### src/rtl/game_pkg.sv
// Shared game definitions: Goomba life-cycle states, tile codes and playfield geometry.
// Imported by the Goomba stomp resolver and the coin/block collision logic.
package game_pkg;

  localparam int CHARACTER_WIDTH = 42;
  localparam int SCREEN_WIDTH    = 640;
  localparam int SCREEN_HEIGHT   = 480;
  localparam int BLOCK_WIDTH     = 42;

  typedef enum logic [2:0] {
    ARM,
    ALIVE,
    SQUISHED,
    DEAD,
    LOSE
  } goomba_state_e;

  typedef enum logic [1:0] {
    BDR,
    SKY,
    BLK,
    GND
  } tile_e;

endpackage

### src/rtl/goomba_stomp_resolver_if.sv
// Mario/Goomba contact bus: positions in, Goomba status flags out.
// The score signal exists only when GOOMBA_SCORE_EN is defined.
interface goomba_stomp_resolver_if;

  logic signed [31:0] mario_x;
  logic signed [31:0] mario_y;
  logic signed [31:0] goomba_x;
  logic signed [31:0] goomba_y;
  logic               goomba_alive;
  logic               goomba_squished;
  logic               bounce;
  logic               lose;
`ifdef GOOMBA_SCORE_EN
  logic        [31:0] score;

  modport master (
    output mario_x, mario_y, goomba_x, goomba_y,
    input  goomba_alive, goomba_squished, bounce, lose, score
  );

  modport slave (
    input  mario_x, mario_y, goomba_x, goomba_y,
    output goomba_alive, goomba_squished, bounce, lose, score
  );
`else
  modport master (
    output mario_x, mario_y, goomba_x, goomba_y,
    input  goomba_alive, goomba_squished, bounce, lose
  );

  modport slave (
    input  mario_x, mario_y, goomba_x, goomba_y,
    output goomba_alive, goomba_squished, bounce, lose
  );
`endif

endinterface

### src/rtl/aabb_overlap.sv
// One-axis box overlap: [a, a+WIDTH] touches [b, b+WIDTH]; edges touching count as overlap.
// Purely combinational, 32-bit signed, wrapping arithmetic.
module aabb_overlap #(
  parameter int WIDTH = 42
) (
  input  logic signed [31:0] a_pos,
  input  logic signed [31:0] b_pos,
  output logic               overlap
);

  localparam logic signed [31:0] WIDTH_S = WIDTH;

  logic signed [31:0] a_end;
  logic signed [31:0] b_end;

  assign a_end   = a_pos + WIDTH_S;
  assign b_end   = b_pos + WIDTH_S;
  assign overlap = (a_end >= b_pos) && (a_pos <= b_end);

endmodule

### src/rtl/goomba_stomp_resolver.sv
// Classifies Mario/Goomba contact as stomp or side hit and runs the Goomba life cycle.
// Optional stomp score register is built when GOOMBA_SCORE_EN is defined.
module goomba_stomp_resolver #(
  parameter int          CHARACTER_WIDTH = game_pkg::CHARACTER_WIDTH,
  parameter int          STOMP_MARGIN    = 8,
  parameter int          SQUISH_TICKS    = 30,
  parameter logic [31:0] SCORE_PER_STOMP = 32'd100
) (
  input  logic             movement_clock,
  input  logic             reset,
  goomba_stomp_resolver_if.slave bus
);

  import game_pkg::*;

  localparam int                 CNT_W     = (SQUISH_TICKS > 1) ? $clog2(SQUISH_TICKS) : 1;
  localparam logic [CNT_W-1:0]   LAST_TICK = CNT_W'(SQUISH_TICKS - 1);
  localparam logic signed [31:0] WIDTH_S   = CHARACTER_WIDTH;
  localparam logic signed [31:0] MARGIN_S  = STOMP_MARGIN;

  goomba_state_e      state_q, state_d;
  logic [CNT_W-1:0]   cnt_q, cnt_d;
  logic signed [31:0] prev_mario_y_q;
  logic               alive_q, alive_d;
  logic               squished_q, squished_d;
  logic               bounce_q, bounce_d;
  logic               lose_q, lose_d;

  logic               overlap_x;
  logic               overlap_y;
  logic               contact;
  logic               falling;
  logic               stomp_zone;
  logic signed [31:0] mario_bottom;

  aabb_overlap #(.WIDTH(CHARACTER_WIDTH)) u_overlap_x (
    .a_pos   (bus.mario_x),
    .b_pos   (bus.goomba_x),
    .overlap (overlap_x)
  );

  aabb_overlap #(.WIDTH(CHARACTER_WIDTH)) u_overlap_y (
    .a_pos   (bus.mario_y),
    .b_pos   (bus.goomba_y),
    .overlap (overlap_y)
  );

  assign contact      = overlap_x && overlap_y;
  assign falling      = bus.mario_y > prev_mario_y_q;
  assign mario_bottom = bus.mario_y + WIDTH_S;
  assign stomp_zone   = (mario_bottom >= bus.goomba_y) &&
                        (mario_bottom <  bus.goomba_y + MARGIN_S);

  always_comb begin
    // NOTE: every always_comb output gets a default first so no path can infer a latch.
    state_d = state_q;
    cnt_d   = cnt_q;
    case (state_q)
      ARM:   state_d = ALIVE;
      ALIVE: begin
        // Stomp is tested first so it wins when both stomp and side-hit conditions hold.
        if (contact && falling && stomp_zone) begin
          state_d = SQUISHED;
          cnt_d   = '0;
        end else if (contact) begin
          state_d = LOSE;
        end
      end
      SQUISHED: begin
        if (cnt_q == LAST_TICK) state_d = DEAD;
        else                    cnt_d   = cnt_q + 1'b1;
      end
      DEAD, LOSE: ;
      default: state_d = ARM;
    endcase

    // Outputs are decoded from the next state and registered, so they track state_q exactly.
    alive_d    = (state_d == ALIVE) || (state_d == LOSE);
    squished_d = (state_d == SQUISHED);
    bounce_d   = (state_q == ALIVE) && (state_d == SQUISHED);
    lose_d     = (state_d == LOSE);
  end

`ifdef GOOMBA_SCORE_EN
  logic [31:0] score_q, score_d;

  always_comb begin
    score_d = bounce_d ? (score_q + SCORE_PER_STOMP) : score_q;
  end

  assign bus.score = score_q;
`endif

  // NOTE: sequential state uses non-blocking assignments so every flop samples pre-edge values.
  always_ff @(posedge movement_clock) begin
    prev_mario_y_q <= bus.mario_y;
    if (reset) begin
      state_q    <= ARM;
      cnt_q      <= '0;
      alive_q    <= 1'b0;
      squished_q <= 1'b0;
      bounce_q   <= 1'b0;
      lose_q     <= 1'b0;
`ifdef GOOMBA_SCORE_EN
      score_q    <= '0;
`endif
    end else begin
      state_q    <= state_d;
      cnt_q      <= cnt_d;
      alive_q    <= alive_d;
      squished_q <= squished_d;
      bounce_q   <= bounce_d;
      lose_q     <= lose_d;
`ifdef GOOMBA_SCORE_EN
      score_q    <= score_d;
`endif
    end
  end

  assign bus.goomba_alive    = alive_q;
  assign bus.goomba_squished = squished_q;
  assign bus.bounce          = bounce_q;
  assign bus.lose            = lose_q;

endmodule

### src/flat_wrapper.sv
// flat-port wrapper written by rule: the top's interface ports become plain ports
module goomba_stomp_resolver_flat import game_pkg::*;
#(
  parameter int          CHARACTER_WIDTH = game_pkg::CHARACTER_WIDTH,
  parameter int          STOMP_MARGIN    = 8,
  parameter int          SQUISH_TICKS    = 30,
  parameter logic [31:0] SCORE_PER_STOMP = 32'd100
)
  (movement_clock, reset, bus_mario_x, bus_mario_y, bus_goomba_x, bus_goomba_y, bus_goomba_alive, bus_goomba_squished, bus_bounce, bus_lose);
  goomba_stomp_resolver_if bus_i ();
  input  logic movement_clock;
  input  logic reset;
  input wire logic [$bits(bus_i.mario_x)-1:0] bus_mario_x;
  input wire logic [$bits(bus_i.mario_y)-1:0] bus_mario_y;
  input wire logic [$bits(bus_i.goomba_x)-1:0] bus_goomba_x;
  input wire logic [$bits(bus_i.goomba_y)-1:0] bus_goomba_y;
  output wire logic [$bits(bus_i.goomba_alive)-1:0] bus_goomba_alive;
  output wire logic [$bits(bus_i.goomba_squished)-1:0] bus_goomba_squished;
  output wire logic [$bits(bus_i.bounce)-1:0] bus_bounce;
  output wire logic [$bits(bus_i.lose)-1:0] bus_lose;
  assign bus_i.mario_x = bus_mario_x;
  assign bus_i.mario_y = bus_mario_y;
  assign bus_i.goomba_x = bus_goomba_x;
  assign bus_i.goomba_y = bus_goomba_y;
  assign bus_goomba_alive = bus_i.goomba_alive;
  assign bus_goomba_squished = bus_i.goomba_squished;
  assign bus_bounce = bus_i.bounce;
  assign bus_lose = bus_i.lose;
  goomba_stomp_resolver #(.CHARACTER_WIDTH(CHARACTER_WIDTH), .STOMP_MARGIN(STOMP_MARGIN), .SQUISH_TICKS(SQUISH_TICKS), .SCORE_PER_STOMP(SCORE_PER_STOMP)) u_core (.movement_clock(movement_clock), .reset(reset), .bus(bus_i));
endmodule
### config.mk
export PLATFORM = ihp-sg13g2
export DESIGN_NAME = goomba_stomp_resolver_flat
export DESIGN_NICKNAME = d
export VERILOG_FILES = /design/src/rtl/game_pkg.sv /design/src/rtl/goomba_stomp_resolver_if.sv /design/src/rtl/aabb_overlap.sv /design/src/rtl/goomba_stomp_resolver.sv /design/src/flat_wrapper.sv
export SDC_FILE = /design/constraint.sdc
export NUM_CORES = 1
export LEC_CHECK = 0
export CORE_UTILIZATION = 60
export DETAILED_ROUTE_END_ITERATION = 7
export DONT_BUFFER_PORTS = 1
export PLACE_DENSITY = 0.82
export REMOVE_ABC_BUFFERS = 1
export SYNTH_ARGS = -nofsm -noshare
export SYNTH_HDL_FRONTEND = slang
export SYNTH_SLANG_ARGS = --single-unit
### constraint.sdc
create_clock -name movement_clock -period 2.75 [get_ports movement_clock]
set_input_delay 0.1375 -clock movement_clock [delete_from_list [all_inputs] [get_ports movement_clock]]
set_output_delay 0.1375 -clock movement_clock [all_outputs]
set_load 0.05 [all_outputs]
Yosys cells after proc, flatten, opt, wreduce, memory -nomap -nowiden. Cells that the tools add are included.

$add $sub $neg: 6. Magnitude comparators: 6. Equality and inequality tests: 10. Mux-type cells: 7. Reduce and logical (&&, ||, !) cells: 12.

Operators with widths (count): $add A32 B7 Y32 const B (4); $ge A32 B32 Y1 (2); $le A32 B32 Y1 (2); $add A32 B5 Y32 const B (1); $gt A32 B32 Y1 (1); $lt A32 B32 Y1 (1); $pmux W3 S4 (1); $mux W5 (2); $pmux W5 S2 (1); $eq A3 B2 Y1 const B (3); $mux W3 (3); $logic_and A1 B1 Y1 (7); $eq A3 B1 Y1 const B (2); $eq A3 B3 Y1 const B (2); $add A5 B1 Y5 const B (1); $eq A5 B5 Y1 const B (1); $logic_not A3 Y1 (1); $reduce_and A3 Y1 (1); $ne A2 B1 Y1 const B (1); $ne A2 B2 Y1 const B (1); $reduce_bool A2 Y1 (1); $reduce_or A2 Y1 (1); $logic_or A1 B1 Y1 (1).

Flip-flop bits (word level): 44. Input bits: 130. Output and inout bits: 4. Logic and storage cells: 48.

Depth between registers and ports, before layout. Gate-level depths: netlist of the first run.

Depth after elaboration: 10. Mapped depth: 19. Mapped depth without buffers: 13.

Modules after synthesis. A second synthesis of the first run with hierarchy kept.

Cells, all modules: 2446. Area, all modules: 25497.0 um^2.

Modules (own cells, without submodules): aabb_overlap (times used 2, cells an instance 699, area each 6767.0 um^2, sequential area each 0.0 um^2); goomba_stomp_resolver (times used 1, cells an instance 1048, area each 11962.9 um^2, sequential area each 2106.5 um^2).

Worst setup path before layout of the first run. OpenSTA, ideal clock, no wires.

Path kind: input port to flip-flop. Start: in bus_goomba_y[9]. End: reg u_core.cnt_q[4]. Library setup time: 0.138 ns. Data arrival time: 2.253 ns. Required time: 2.612 ns. Setup slack: 0.359 ns. Cell stages on the path: 18. Buffers on the path: 5. Path through: buf_16 > nand4_1 > buf_4 > a221oi_1 > buf_8 > buf_16 > nand4_1 > xnor2_1 > a221oi_1 > nand3_1 > or4_1 > nor4_1 > nand3b_1 > a221oi_1 > and3_1 > buf_4 > a21o_2 > a221oi_1.

Longest elaborated chain between the ends: 8. Elaborated cells on any way between the ends: 12. Classes of those cells: add/sub (2); order compare (3); eq/ne (1); reduce/logical (6).

Ends and longest elaborated chain: start, declared (RTL line flat_wrapper.sv:16) `input wire logic [$bits(bus_i.goomba_y)-1:0] bus_goomba_y;`; $add A32 B7 Y32 (RTL line aabb_overlap.sv:17) `assign b_end = b_pos + WIDTH_S;`; $le A32 B32 Y1 (RTL line aabb_overlap.sv:18) `assign overlap = (a_end >= b_pos) && (a_pos <= b_end);`; $logic_and A1 B1 Y1 (RTL line aabb_overlap.sv:18); $logic_and A1 B1 Y1 (RTL line goomba_stomp_resolver.sv:48) `assign contact = overlap_x && overlap_y;`; $logic_and A1 B1 Y1 (RTL line goomba_stomp_resolver.sv:62) `if (contact && falling && stomp_zone) begin`; $logic_and A1 B1 Y1 (*) (RTL line goomba_stomp_resolver.sv:62); $ne A2 B1 Y1 (no source line) (*); $reduce_and A3 Y1 (no source line) (*); end signal, assigned (RTL line goomba_stomp_resolver.sv:109) `cnt_q <= cnt_d;`; end, declared (RTL line goomba_stomp_resolver.sv:22) `logic [CNT_W-1:0] cnt_q, cnt_d;`.

Mark *: on every way between the ends. The rest lies on a longest branch, timed or not. A chain may end at the register's enable or synchronous reset.

Worst setup path in the final report of the first run.
Start: in bus_goomba_y[9]. End: reg u_core.cnt_q[1].

The elaborated chain is that of the path after synthesis.

==> summary.txt, run 1 <==
Drt
  • Routed wire length: 52700 um
  • DR WL/cell: 27.8 um
  • Drt via density: 7.62
  • Routed Antenna Nets: 0
  • Vias: 14400
  • TritonRoute pass-1 iters: 5
  • Initial DRC count: 1457
  • Remaining DRCs: 0

Critical path
  • Crit path capture type: flip-flop
  • Critical path required time: 2.82 ns
  • Worst reg-to-reg path cell count: 14
  • Worst path most repeated cell: nand4_1
  • Worst Path Class, Setup: primary input to flip-flop
  • Crit path largest cell delay: 0.32 ns
  • Crit path max-delay cell type: nor4_1
  • Top delay family on crit path: simple AND/OR/NAND/NOR gates
  • Worst path cell trace: nand4_1 -> buf_1 -> nor4_1 -> xnor2_1 -> and3_1 -> a221oi_1 -> nand4_1 -> nor4_1 -> a221oi_1 -> or4_1 -> nand4_1 -> and2_1 -> buf_1 -> a21oi_2 -> a21o_1
  • Maximum fanout along the worst path: 10
  • Reg2Reg Setup Slack: 0.40 ns
  • Arrival time worst endpoint: 2.77 ns
  • Critical path depth in cells: 15
  • Crit path launch type: primary input
  • Number of buffers and inverters on the critical path: 2

Die
  • CORE AREA: 0.0350 sq mm
  • Initial Util: 61.7%
  • DIE WIDTH: 225 um
  • I/O Pins: 134
  • Tap cells: 0
  • FP Rows: 49
  • Die area: 0.0505 sq mm
  • Die height: 225 um

Clocking
  • Clock transition at path regs: 0.03 ns
  • TritonCTS buffer count: 9
  • Longest Clk Path Bufs: 2
  • Worst-Skew Late Latency: 0.18 ns
  • H-tree depth: 3
  • TritonCTS clock tree: built
  • Post-CTS sizing: 0
  • CTS Root Cell: buf_8
  • Sink Count: 43

Timing
  • Final min period: 2.70 ns
  • Pins over their fanout limit: 0
  • Max Transition Viols Final: 0
  • Clock Skew: 0.00266 ns
  • Actual slew at the worst max-slew pin: 0.425 ns
  • Crit share post-route: 98.3%
  • Hold Vio Cnt, Final: 0
  • Final setup violation count: 0
  • Slew HR: 83.0%
  • Max Freq: 0.370 GHz
  • RSZ-0062 raised after global routing: no

Synthesis
  • Simple-Gate Fraction of Synth Area: 40.3%
  • Main combinational cell family by area after synthesis: simple AND/OR/NAND/NOR gates
  • Area leader, netlist: dfrbpq_1
  • Yosys warning total: 1
  • Seq/Total Area, Yosys: 9.75%
  • Syn Std Cell Area: 0.0216 sq mm
  • Number of synthesized register bits: 43
  • Top post-synthesis cells by area: dfrbpq_1 (9.8%), o21ai_1 (7.9%), xnor2_1 (6.4%), a21oi_1 (5.5%), nor2_1 (5.0%)
  • Multiplexer share of the synthesized area: 2.02%
  • XOR/XNOR Fraction of Synth Area: 8.87%
  • Top cell type's share of synthesized area: 9.75%
  • Avg Synthesized Cell Area: 10.8 sq um
  • Synthesized instance count: 2005
  • Main synth FF type: dfrbpq_1
  • Count leader, synth: o21ai_1
  • Compound-Gate Fraction of Synth Area: 24.1%
  • Yosys cell types: 39
  • Post-synth top cells: o21ai_1 (189), nor2_1 (150), buf_1 (148)

Cells and area
  • Share of cells above drive strength 1: 2.43%
  • Nets@finish: 2022
  • Area delta synth->final: -4.47%
  • Register area: 0.00211 sq mm
  • Post-Layout Inst Area: 0.0206 sq mm
  • Diode count: 0
  • Area of the multi-input gates: 0.0163 sq mm
  • Number of fill cells: 2055

Min path
  • WHS Path Cells: 2
  • Hold Path Class: primary input to flip-flop

GRT
  • Initial antenna violation count: 0
  • Largest net degree at the start of global routing: 25
  • Vias in the first global route: 12900
  • Gr usage total: 13.4%
  • First-pass GRT wire length: 82900 um
  • Grt ovf: 0

Pwr
  • Overall power: 0.00205 W
  • Pwr Density: 99.3 mW/mm^2
  • Worst vdd ir: 2.85 mV
  • Pleak: 965 nW

Job
  • Max Cap Viol: 0

Placed design
  • GP Congestion: 0.519
  • Dpl hpwl: 42100 um
  • Placed cell area: 0.0198 sq mm
  • I/O Buffers: 0

Status
  • Outcome: finished clean
==> cells by family after synthesis <==
family                 after synthesis
flip-flops                          43
buffers and inverters              382
other                                1
AND/OR/NAND/NOR                    924
XOR/XNOR                           132
multiplexers                        24
AO/OA/AOI/OAI                      499
==> cells in the final DEF (no fill, tap or decap), types with 37 or more instances in the layout <==
| cell | netlist | layout |
|---|---|---|
| nor2_1 | 150 | 150 |
| xnor2_1 | 95 | 95 |
| a21o_1 | 51 | 51 |
| buf_1 | 148 | 64 |
| nand4_1 | 81 | 81 |
| a21oi_1 | 131 | 131 |
| o21ai_1 | 189 | 189 |
| nor3_1 | 91 | 91 |
| xor2_1 | 37 | 37 |
| nor4_1 | 60 | 60 |
| dfrbpq_1 | 43 | 43 |
| nand2_1 | 146 | 146 |
| nand3_1 | 97 | 97 |
| inv_1 | 109 | 114 |
| a22oi_1 | 56 | 56 |
| a221oi_1 | 69 | 69 |
| nand2b_1 | 68 | 68 |
| and2_1 | 47 | 47 |
| tiehi | 1 | 43 |
==> power by group <==
group	internal, W	switching, W
clock network	0.000246	0.000186
registers	0.000856	0.0000145
logic	0.000325	0.000421
total	0.00143	0.000621
==> final timing paths <==
kind | start | endpoint
setup reg to reg | u_core.prev_mario_y_q[20]$_DFF_P_ | u_core.cnt_q[1]$_SDFFE_PP0P_
hold reg to reg | u_core.cnt_q[4]$_SDFFE_PP0P_ | u_core.cnt_q[4]$_SDFFE_PP0P_
setup / recovery | bus_goomba_y[9] | u_core.cnt_q[1]$_SDFFE_PP0P_
hold / removal | reset | u_core.cnt_q[3]$_SDFFE_PP0P_
==> registers in the layout, indices dropped and copies added, names as in the netlist <==
register	count
u_core.bus.goomba_squished	1
u_core.bus.lose	1
u_core.state_q	2
u_core.prev_mario_y_q	32
u_core.bus.goomba_alive	1
u_core.bus.bounce	1
u_core.cnt_q	5
==> layout make-up <==
cell class              count  share of cell area (%)
clock buffers               9                    1.03
clock inverters             5                   0.132
inverters                 110                    2.91
multi-input cells        1579                    78.8
flip-flops and latches     43                    10.2
tie cells                  43                    1.51
repair buffers            106                    5.38
==> repair_timing <==
action,CTS,global route
hold buffers,33,0
endpoints found under the setup margin,0,10
setup buffers,0,2
endpoints found under the hold margin,33,0
==> metal layers <==
| metal | vias to the layer above | global-route usage, % | wire length [um] |
|---|---|---|---|
| Metal1 | 6798 | - | - |
| Metal2 | 6622 | 33.9 | 24400 |
| Metal3 | 979 | 20.3 | 22600 |
| Metal4 | 46 | 0.606 | 5240 |
| Metal5 | - | 0.130 | 456 |
==> stage by stage <==
| step | TNS, ns | cells | hold slack, ns | utilization [%] | worst slack, ns |
|---|---|---|---|---|---|
| final | 0 | 1895 | 0.0782 | 58.9 | 0.0478 |
| after global routing | 0 | 1895 | 0.0552 | 58.9 | 0.00477 |
| after detailed placement | -0.687 | 1846 | 0.172 | 56.6 | -0.114 |
| after global placement | 0 | 1846 | 0.172 | 56.6 | 0.0490 |
| after floorplan | -1.18 | 1775 | 0.170 | - | -0.173 |
| after CTS | 0 | 1893 | 0.0610 | 58.9 | 0.0981 |
Power figures use the tool's default switching activity.
==> inputs of run 2 (changes only) <==
- ABC_AREA: not set -> 1
- CTS_CLUSTER_SIZE: not set -> 4
- PLACE_DENSITY: 0.82 -> 0.83
==> run 2 against run 1 <==
The flow now finishes with violations (negative setup slack). Combinational power shrank 19%. Synthesized area decreased by 38%. Design area is 24% lower. Worst setup slack worse by 0.26 ns. Via count down 35%. Non-clock buffer count increased by 103. Global-route usage down 0.87 points. Cell count down 14%.
==> summary.txt, run 2 <==
Synthesis
  • Seq/Total Area, Yosys: 15.7% (+5.9 points)
  • Number of synthesized register bits: 43 (unchanged)
  • Post-synth top cells: nand2_1 (375), inv_1 (215), nor2_1 (168)
  • Syn Std Cell Area: 0.0134 sq mm (-38%)
  • Area leader, netlist: nand2_1
  • Synthesized instance count: 1390 (-31%)
  • Top cell type's share of synthesized area: 20.3% (+11 points)
  • Main synth FF type: dfrbpq_1
  • Count leader, synth: nand2_1
  • Top post-synthesis cells by area: nand2_1 (20%), dfrbpq_1 (16%), xnor2_1 (10%), nor2_1 (9.1%), inv_1 (8.7%)
  • Yosys warning total: 1 (unchanged)
  • Avg Synthesized Cell Area: 9.66 sq um (-10%)
  • Yosys cell types: 32 (-18%)

Die
  • Initial Util: 61.0% (-0.65 points)
  • Die height: 185 um (-18%)
  • Die area: 0.0341 sq mm (-33%)
  • I/O Pins: 134 (unchanged)
  • DIE WIDTH: 185 um (-18%)
  • FP Rows: 39 (-20%)
  • CORE AREA: 0.0220 sq mm (-37%)
  • Tap cells: 0 (unchanged)

GRT
  • Gr busiest metal: Metal2
  • Vias in the first global route: 8683 (-33%)
  • Metal4 usage: 0.105% (-0.50 points)
  • First-pass GRT wire length: 51200 um (-38%)
  • Largest net degree at the start of global routing: 10 (-60%)
  • Initial antenna violation count: 0 (unchanged)
  • Metal3 usage: 18.4% (-2.0 points)
  • Grt ovf: 0 (unchanged)
  • Gr usage total: 12.5% (-0.87 points)
  • GR Util Metal2: 33.1% (-0.81 points)

Cells and area
  • Area delta synth->final: 17.1%
  • Nets@finish: 1754 (-13%)
  • Max reg flops: 32 (unchanged)
  • Diode count: 0 (unchanged)
  • Top flop regs: u_core.prev_mario_y_q x32, u_core.cnt_q x5, u_core.state_q x2
  • Share of cells above drive strength 1: 5.84% (+3.4 points)
  • Leading cell type in the layout, fill and taps excluded: nand2_1
  • Highest-count cells in the layout ignoring fill and taps: nand2_1 (358), inv_1 (219), buf_1 (168)
  • Biggest register: u_core.prev_mario_y_q
  • Number of fill cells: 1188 (-42%)

Min path
  • Hold Path Sink: u_core.bus.bounce$_SDFF_PP0_
  • Hold Path Class: primary input to flip-flop
  • Min-delay src: reset
  • WHS Path Cells: 3 (+1)

Pwr
  • Flop pwr share: 46.3% (+3.8 points)
  • Pwr Density: 122 mW/mm^2 (+22%)
  • Comb pwr share: 31.7% (-4.7 points)
  • Switch share: 27.8% (-2.5 points)
  • Worst vdd ir: 8.74 mV (+210%)
  • Clock Power Share: 22.0% (+0.9 points)
  • Pleak: 460 nW (-52%)
  • Cell Int Power: 0.00138 W (-3.4%)
  • Switching power: 0.000532 W (-14%)

Drt
  • Wire length on Metal2: 16800 um (-31%)
  • Vias: 9413 (-35%)
  • Remaining DRCs: 0 (unchanged)
  • Metal4 Wirelength: 2220 um (-58%)
  • Initial DRC count: 647 (-56%)
  • Routed wire length: 32300 um (-39%)
  • Routed Antenna Nets: 0 (unchanged)
  • Metal3 WL: 13300 um (-41%)
  • TritonRoute pass-1 iters: 4 (-1)
  • Drt via density: 5.79 (-24%)
  • DR WL/cell: 19.8 um (-29%)

Placed design
  • I/O Buffers: 0 (unchanged)
  • Dpl hpwl: 25600 um (-39%)
  • GP Congestion: 0.507 (-2.2%)

Critical path
  • RR Startpoint: u_core.prev_mario_y_q[1]$_DFF_P_
  • Critical path required time: 2.80 ns (-0.02 ns)
  • Worst reg-to-reg path cell count: 22 (+8)
  • Worst path most repeated cell: nand2_2
  • Crit path largest cell delay: 0.21 ns (-0.11 ns)
  • Crit path capture type: flip-flop
  • Worst Path Class, Setup: primary input to flip-flop
  • Arrival time worst endpoint: 3.02 ns (+0.25 ns)
  • Crit path max-delay cell type: nand4_1
  • Reg2reg end: u_core.bus.goomba_squished$_SDFF_PP0_
  • Maximum fanout along the worst path: 6 (-4)
  • Crit path launch type: primary input
  • Reg2Reg Setup Slack: 0.65 ns (+0.25 ns)

Timing
  • Final setup violation count: 11 (+11)
  • Setup TNS: -1.89 ns (-1.89 ns)
  • Pins over their fanout limit: 0 (unchanged)
  • Clock Skew: 0.00366 ns (+0.000997 ns)
  • Max Freq: 0.337 GHz (-8.9%)
  • Final worst slack: -0.215 ns (-0.263 ns)
  • Hold Vio Cnt, Final: 0 (unchanged)
  • Slew HR: 85.5% (+2.5 points)
  • Final hold slack: 0.0971 ns (+0.0189 ns)
  • Final min period: 2.97 ns (+0.263 ns)
  • RSZ-0062 raised after global routing: yes
  • Max Transition Viols Final: 0 (unchanged)
  • Crit share post-route: 108% (+9.6 points)
  • Actual slew at the worst max-slew pin: 0.362 ns (-0.0627 ns)

Clocking
  • Sink Count: 43 (unchanged)
  • TritonCTS buffer count: 9 (unchanged)
  • H-tree depth: 3 (unchanged)
  • Worst-Skew Late Latency: 0.17 ns (about the same)
  • TritonCTS clock tree: built
  • CTS Root Cell: buf_8
  • Clock transition at path regs: 0.03 ns (about the same)
  • Longest Clk Path Bufs: 2 (unchanged)

Job
  • Max Cap Viol: 0 (unchanged)

Status
  • Failing checks: negative setup slack
  • Outcome: finished, violations left
-- run 2: critical path, delay by kind of cell --
kind / cells / cell delay [ns]
AO/OA/AOI/OAI: 1 / 0.08
buffers and inverters: 2 / 0.23
AND/OR/NAND/NOR: 28 / 2.58
-- run 2: how the worst max path moves through the flow --
stage                     from                               endpoint  slack (ns)
2_1_floorplan   bus_mario_y[1]           u_core.cnt_q[0]$_SDFFE_PP0P_       -0.50
3_3_place_gp    bus_mario_y[1]           u_core.cnt_q[1]$_SDFFE_PP0P_       -0.19
3_5_place_dp   bus_goomba_x[1]           u_core.cnt_q[2]$_SDFFE_PP0P_       -0.38
4_1_cts        bus_goomba_x[2]           u_core.cnt_q[2]$_SDFFE_PP0P_       -0.11
5_1_grt        bus_goomba_x[2]  u_core.bus.goomba_squished$_SDFF_PP0_       -0.44
6_report       bus_goomba_x[2]  u_core.bus.goomba_squished$_SDFF_PP0_       -0.22
-- run 2: cells by family after synthesis --
| logic type | share of synthesized area [%] |
|---|---|
| buffers and inverters | 10.6 |
| xor gates and xnor gates | 11.1 |
| DFF | 15.7 |
| other | 0.0541 |
| AOI/OAI and AO/OA | 11.6 |
| and+or+nand+nor | 50.9 |
-- run 2: layout make-up --
| cell class | count | area (sq um) | area share [%] |
|---|---|---|---|
| Multi-Input combinational cell | 1100 | 10000 | 63.8 |
| Sequential cell | 43 | 2110 | 13.4 |
| Timing Repair Buffer | 209 | 1840 | 11.7 |
| Inverter | 218 | 1190 | 7.59 |
| Tie cell | 43 | 312 | 1.98 |
| Clock buffer | 9 | 212 | 1.35 |
| Clock inverter | 5 | 27.2 | 0.173 |
-- run 2: power by group through the flow --
stage               clock (W)  combinational, W  sequential, W
floorplan                   0          0.000423       0.000888
global placement            0          0.000522       0.000891
detailed placement          0          0.000536       0.000892
CTS                  0.000429          0.000578       0.000885
global route         0.000457          0.000676       0.000887
finish               0.000420          0.000606       0.000885
-- run 2: repair_timing --
action                                 in CTS  in global routing
pin swaps                                  25                 28
gates resized for setup                    14                 28
endpoints found under the hold margin      33                  0
setup buffers                              24                 15
hold buffers                               33                  0
setup endpoints to repair                  11                 11
-- run 2: routing by layer --
layer	up-vias	part of all wire [%]
Metal5	-	0
Metal4	0	6.9
Metal3	401	41
Metal2	4141	52
Metal1	4871	-
-- run 2: per-stage QoR --
step	power (W)	area [sq um]	cells	util [%]	setup slack, ns
2_1_floorplan	0.00131	13500	1404	-	-0.496
3_3_place_gp	0.00141	14600	1549	66.2	-0.188
3_5_place_dp	0.00143	14600	1549	66.2	-0.376
4_1_cts	0.00189	15600	1618	70.7	-0.115
5_1_grt	0.00202	15700	1627	71.5	-0.445
6_report	0.00191	15700	1627	71.5	-0.215
==> inputs of run 3 (changes only) <==
- ABC_AREA: 1 -> 0
- CAP_MARGIN: not set -> 20
- PLACE_DENSITY: 0.83 -> 0.82
- SYNTH_HIERARCHICAL: not set -> 1
==> run 3 against run 2 <==
The run still ends with negative setup slack unresolved. Critical path type unchanged. Sequential share of layout area fell by 5.4 points. Routed wire length is 110% higher. Clock skew grew 0.0021 ns. Design area up 68%. Synthesized area is 90% higher. Highest routed layer is now Metal5. Critical path depth is 9 lower.
==> summary.txt, run 3 <==
GRT
  • Grt ovf: 0 (unchanged)
  • Initial antenna violation count: 0 (unchanged)
  • Vias in the first global route: 16800 (+93%)
  • First-pass GRT wire length: 107000 um (+110%)
  • Largest net degree at the start of global routing: 36 (+26)
  • Gr usage total: 14.9% (+2.4 points)

Synthesis
  • Post-synth top cells: o21ai_1 (244), nand2_1 (223), a21oi_1 (186)
  • Seq/Total Area, Yosys: 8.26% (-7.4 points)
  • Count leader, synth: o21ai_1
  • Synthesized instance count: 2446 (+76%)
  • Area leader, netlist: o21ai_1
  • Syn Std Cell Area: 0.0255 sq mm (+90%)
  • Yosys cell types: 37 (+16%)
  • Top cell type's share of synthesized area: 8.68% (-12 points)
  • Avg Synthesized Cell Area: 10.4 sq um (+7.9%)
  • Main synth FF type: dfrbpq_1
  • Yosys warning total: 6 (+5)
  • Number of synthesized register bits: 43 (unchanged)
  • Top post-synthesis cells by area: o21ai_1 (8.7%), dfrbpq_1 (8.3%), a21oi_1 (6.6%), nand2_1 (6.3%), xnor2_1 (5.6%)

Clocking
  • H-tree depth: 3 (unchanged)
  • CTS Root Cell: buf_8
  • Sink Count: 43 (unchanged)
  • Clock transition at path regs: 0.03 ns (about the same)
  • Worst-Skew Late Latency: 0.19 ns (+0.02 ns)
  • TritonCTS clock tree: built
  • Longest Clk Path Bufs: 2 (unchanged)
  • TritonCTS buffer count: 9 (unchanged)

Cells and area
  • Top flop regs: u_core/prev_mario_y_q x32, u_core/cnt_q x5, u_core/state_q x3
  • Diode count: 0 (unchanged)
  • Area delta synth->final: 3.69%
  • Number of fill cells: 2366 (+99%)
  • Final core utilization: 63.0% (-8.4 points)
  • Highest-count cells in the layout ignoring fill and taps: o21ai_1 (244), nand2_1 (222), buf_1 (222)
  • Max reg flops: 32 (unchanged)
  • Share of cells above drive strength 1: 3.28% (-2.6 points)
  • Layout Cells excl Fill: 2529 (+55%)
  • Biggest register: u_core/prev_mario_y_q
  • Leading cell type in the layout, fill and taps excluded: o21ai_1
  • Nets@finish: 2656 (+51%)

Die
  • DIE WIDTH: 241 um (+31%)
  • Initial Util: 60.8% (-0.21 points)
  • CORE AREA: 0.0419 sq mm (+91%)
  • FP Rows: 54 (+38%)
  • Die area: 0.0582 sq mm (+71%)
  • Tap cells: 0 (unchanged)
  • Die height: 241 um (+31%)
  • I/O Pins: 134 (unchanged)

Critical path
  • Crit path launch type: primary input
  • Critical path depth in cells: 22 (-29%)
  • Critical path required time: 2.82 ns (+0.02 ns)
  • Arrival time worst endpoint: 2.96 ns (-0.06 ns)
  • Number of buffers and inverters on the critical path: 5 (+3)
  • Worst Path Class, Setup: primary input to flip-flop
  • Top delay family on crit path: simple AND/OR/NAND/NOR gates
  • Maximum fanout along the worst path: 16 (+10)
  • Crit path max-delay cell type: or4_1
  • Crit path capture type: flip-flop
  • Crit path largest cell delay: 0.20 ns (about the same)
  • Worst path most repeated cell: o21ai_1
  • Worst reg-to-reg path cell count: 13 (-41%)
  • Worst path cell trace: and4_1 -> buf_1 -> and2_1 -> nand4_1 -> buf_1 -> nor4_1 -> buf_2 -> buf_1 -> o21ai_1 -> a221oi_1 -> nand2b_1 -> o21ai_1 -> a22oi_1 -> nand3_1 -> a221oi_1 -> o21ai_1 -> or4_1 -> a21oi_2 -> nand3_1 -> o21ai_1 -> buf_2 -> o21ai_1

Timing
  • Final worst slack: -0.141 ns (+0.0740 ns)
  • Crit share post-route: 105% (-2.7 points)
  • Final setup violation count: 9 (-2)
  • Max Freq: 0.346 GHz (+2.6%)
  • Slew HR: 79.8% (-5.7 points)
  • Actual slew at the worst max-slew pin: 0.506 ns (+0.144 ns)
  • RSZ-0062 raised after global routing: yes
  • Clock Skew: 0.00574 ns (+0.00207 ns)
  • Final min period: 2.89 ns (-0.0740 ns)
  • Hold Vio Cnt, Final: 0 (unchanged)
  • Max Transition Viols Final: 0 (unchanged)
  • Pins over their fanout limit: 0 (unchanged)

Pwr
  • Pleak: 1070 nW (+130%)
  • Worst vdd ir: 10.5 mV (+20%)
  • Pwr Density: 87.5 mW/mm^2 (-28%)

Drt
  • TritonRoute pass-1 iters: 5 (+1)
  • DR WL/cell: 26.7 um (+35%)
  • Remaining DRCs: 0 (unchanged)
  • Routed wire length: 67500 um (+110%)
  • Initial DRC count: 2284 (+250%)
  • Drt via density: 7.55 (+30%)
  • Routed Antenna Nets: 0 (unchanged)
  • Vias: 19100 (+100%)

Status
  • Failing checks: negative setup slack
  • Outcome: finished, violations left

Placed design
  • Inst Count DP: 2473 (+60%)
  • Dpl hpwl: 51500 um (+100%)
  • GP Congestion: 0.530 (+4.6%)
  • I/O Buffers: 0 (unchanged)

Min path
  • WHS Path Cells: 1 (-2)
  • Hold Path Class: primary input to flip-flop

Job
  • Max Cap Viol: 0 (unchanged)
run 3: per-stage QoR:
| step | setup WS (ns) | cell area [sq um] | hold WS, ns | TNS [ns] | power [W] |
|---|---|---|---|---|---|
| final | -0.141 | 26400 | 0.0355 | -0.832 | 0.00231 |
| after global routing | -0.328 | 26400 | 0.00576 | -2.73 | 0.00244 |
| after CTS | -0.0261 | 26300 | 0.0156 | -0.0504 | 0.00228 |
| after detailed placement | -0.324 | 25500 | 0.172 | -2.63 | 0.00178 |
| after global placement | -0.222 | 25500 | 0.173 | -1.59 | 0.00174 |
| after floorplan | -0.384 | 23500 | 0.170 | -3.17 | 0.00154 |
run 3: path summary, 6_finish.rpt:
check / from / to / slack, ns
max: bus_mario_y[13] / u_core/cnt_q[0]$_SDFFE_PP0P_ / -0.14
min: reset / u_core/cnt_q[3]$_SDFFE_PP0P_ / 0.04
max reg2reg: u_core/prev_mario_y_q[11]$_DFF_P_ / u_core/cnt_q[0]$_SDFFE_PP0P_ / 0.50
min reg2reg: u_core/cnt_q[4]$_SDFFE_PP0P_ / u_core/cnt_q[4]$_SDFFE_PP0P_ / 0.33
run 3: what timing repair did:
| item | CTS | global route |
|---|---|---|
| endpoints found under the setup margin | 8 | 10 |
| endpoints found under the hold margin | 34 | 0 |
| hold buffers | 33 | 0 |
| gates resized for setup | 9 | 7 |
| pin swaps | 22 | 18 |
| setup buffers | 4 | 5 |
run 3: layout make-up:
class	instances	area, sq um	area share [%]
timing repair buffer	290	2650	10.0
clock inverter	5	27.2	0.103
clock buffer	9	212	0.803
sequential	43	2110	7.97
multi-input combinational	2001	20400	77.1
tie	43	312	1.18
inverter	138	753	2.85
run 3: kinds of logic (layout without fill, tap and decap cells):
kind of cell | count (synthesis) | in the layout | share of synthesized area [%]
AND/OR/NAND/NOR | 1201 | 1201 | 44.2
AO/OA/AOI/OAI | 630 | 630 | 25.4
buffers and inverters | 401 | 442 | 12.1
XOR/XNOR | 137 | 137 | 7.80
flip-flops | 43 | 43 | 8.26
multiplexers | 33 | 33 | 2.35
other | 1 | 43 | 0.0285
run 3: metal layers:
| metal | wire length [um] | global-route usage (%) | up-vias | part of all wire (%) |
|---|---|---|---|---|
| Metal3 | 28100 | 21.9 | 1562 | 42 |
| Metal5 | 405 | 0.174 | - | 0.60 |
| Metal1 | - | - | 8841 | - |
| Metal2 | 30200 | 38.1 | 8639 | 45 |
| Metal4 | 8770 | 1.45 | 50 | 13 |
run 3: where the power goes:
group	switching [W]	total [W]	internal (W)
clock network	0.000218	0.000466	0.000247
logic	0.000535	0.000974	0.000439
registers	0.0000156	0.000873	0.000857
total	0.000769	0.00231	0.00154
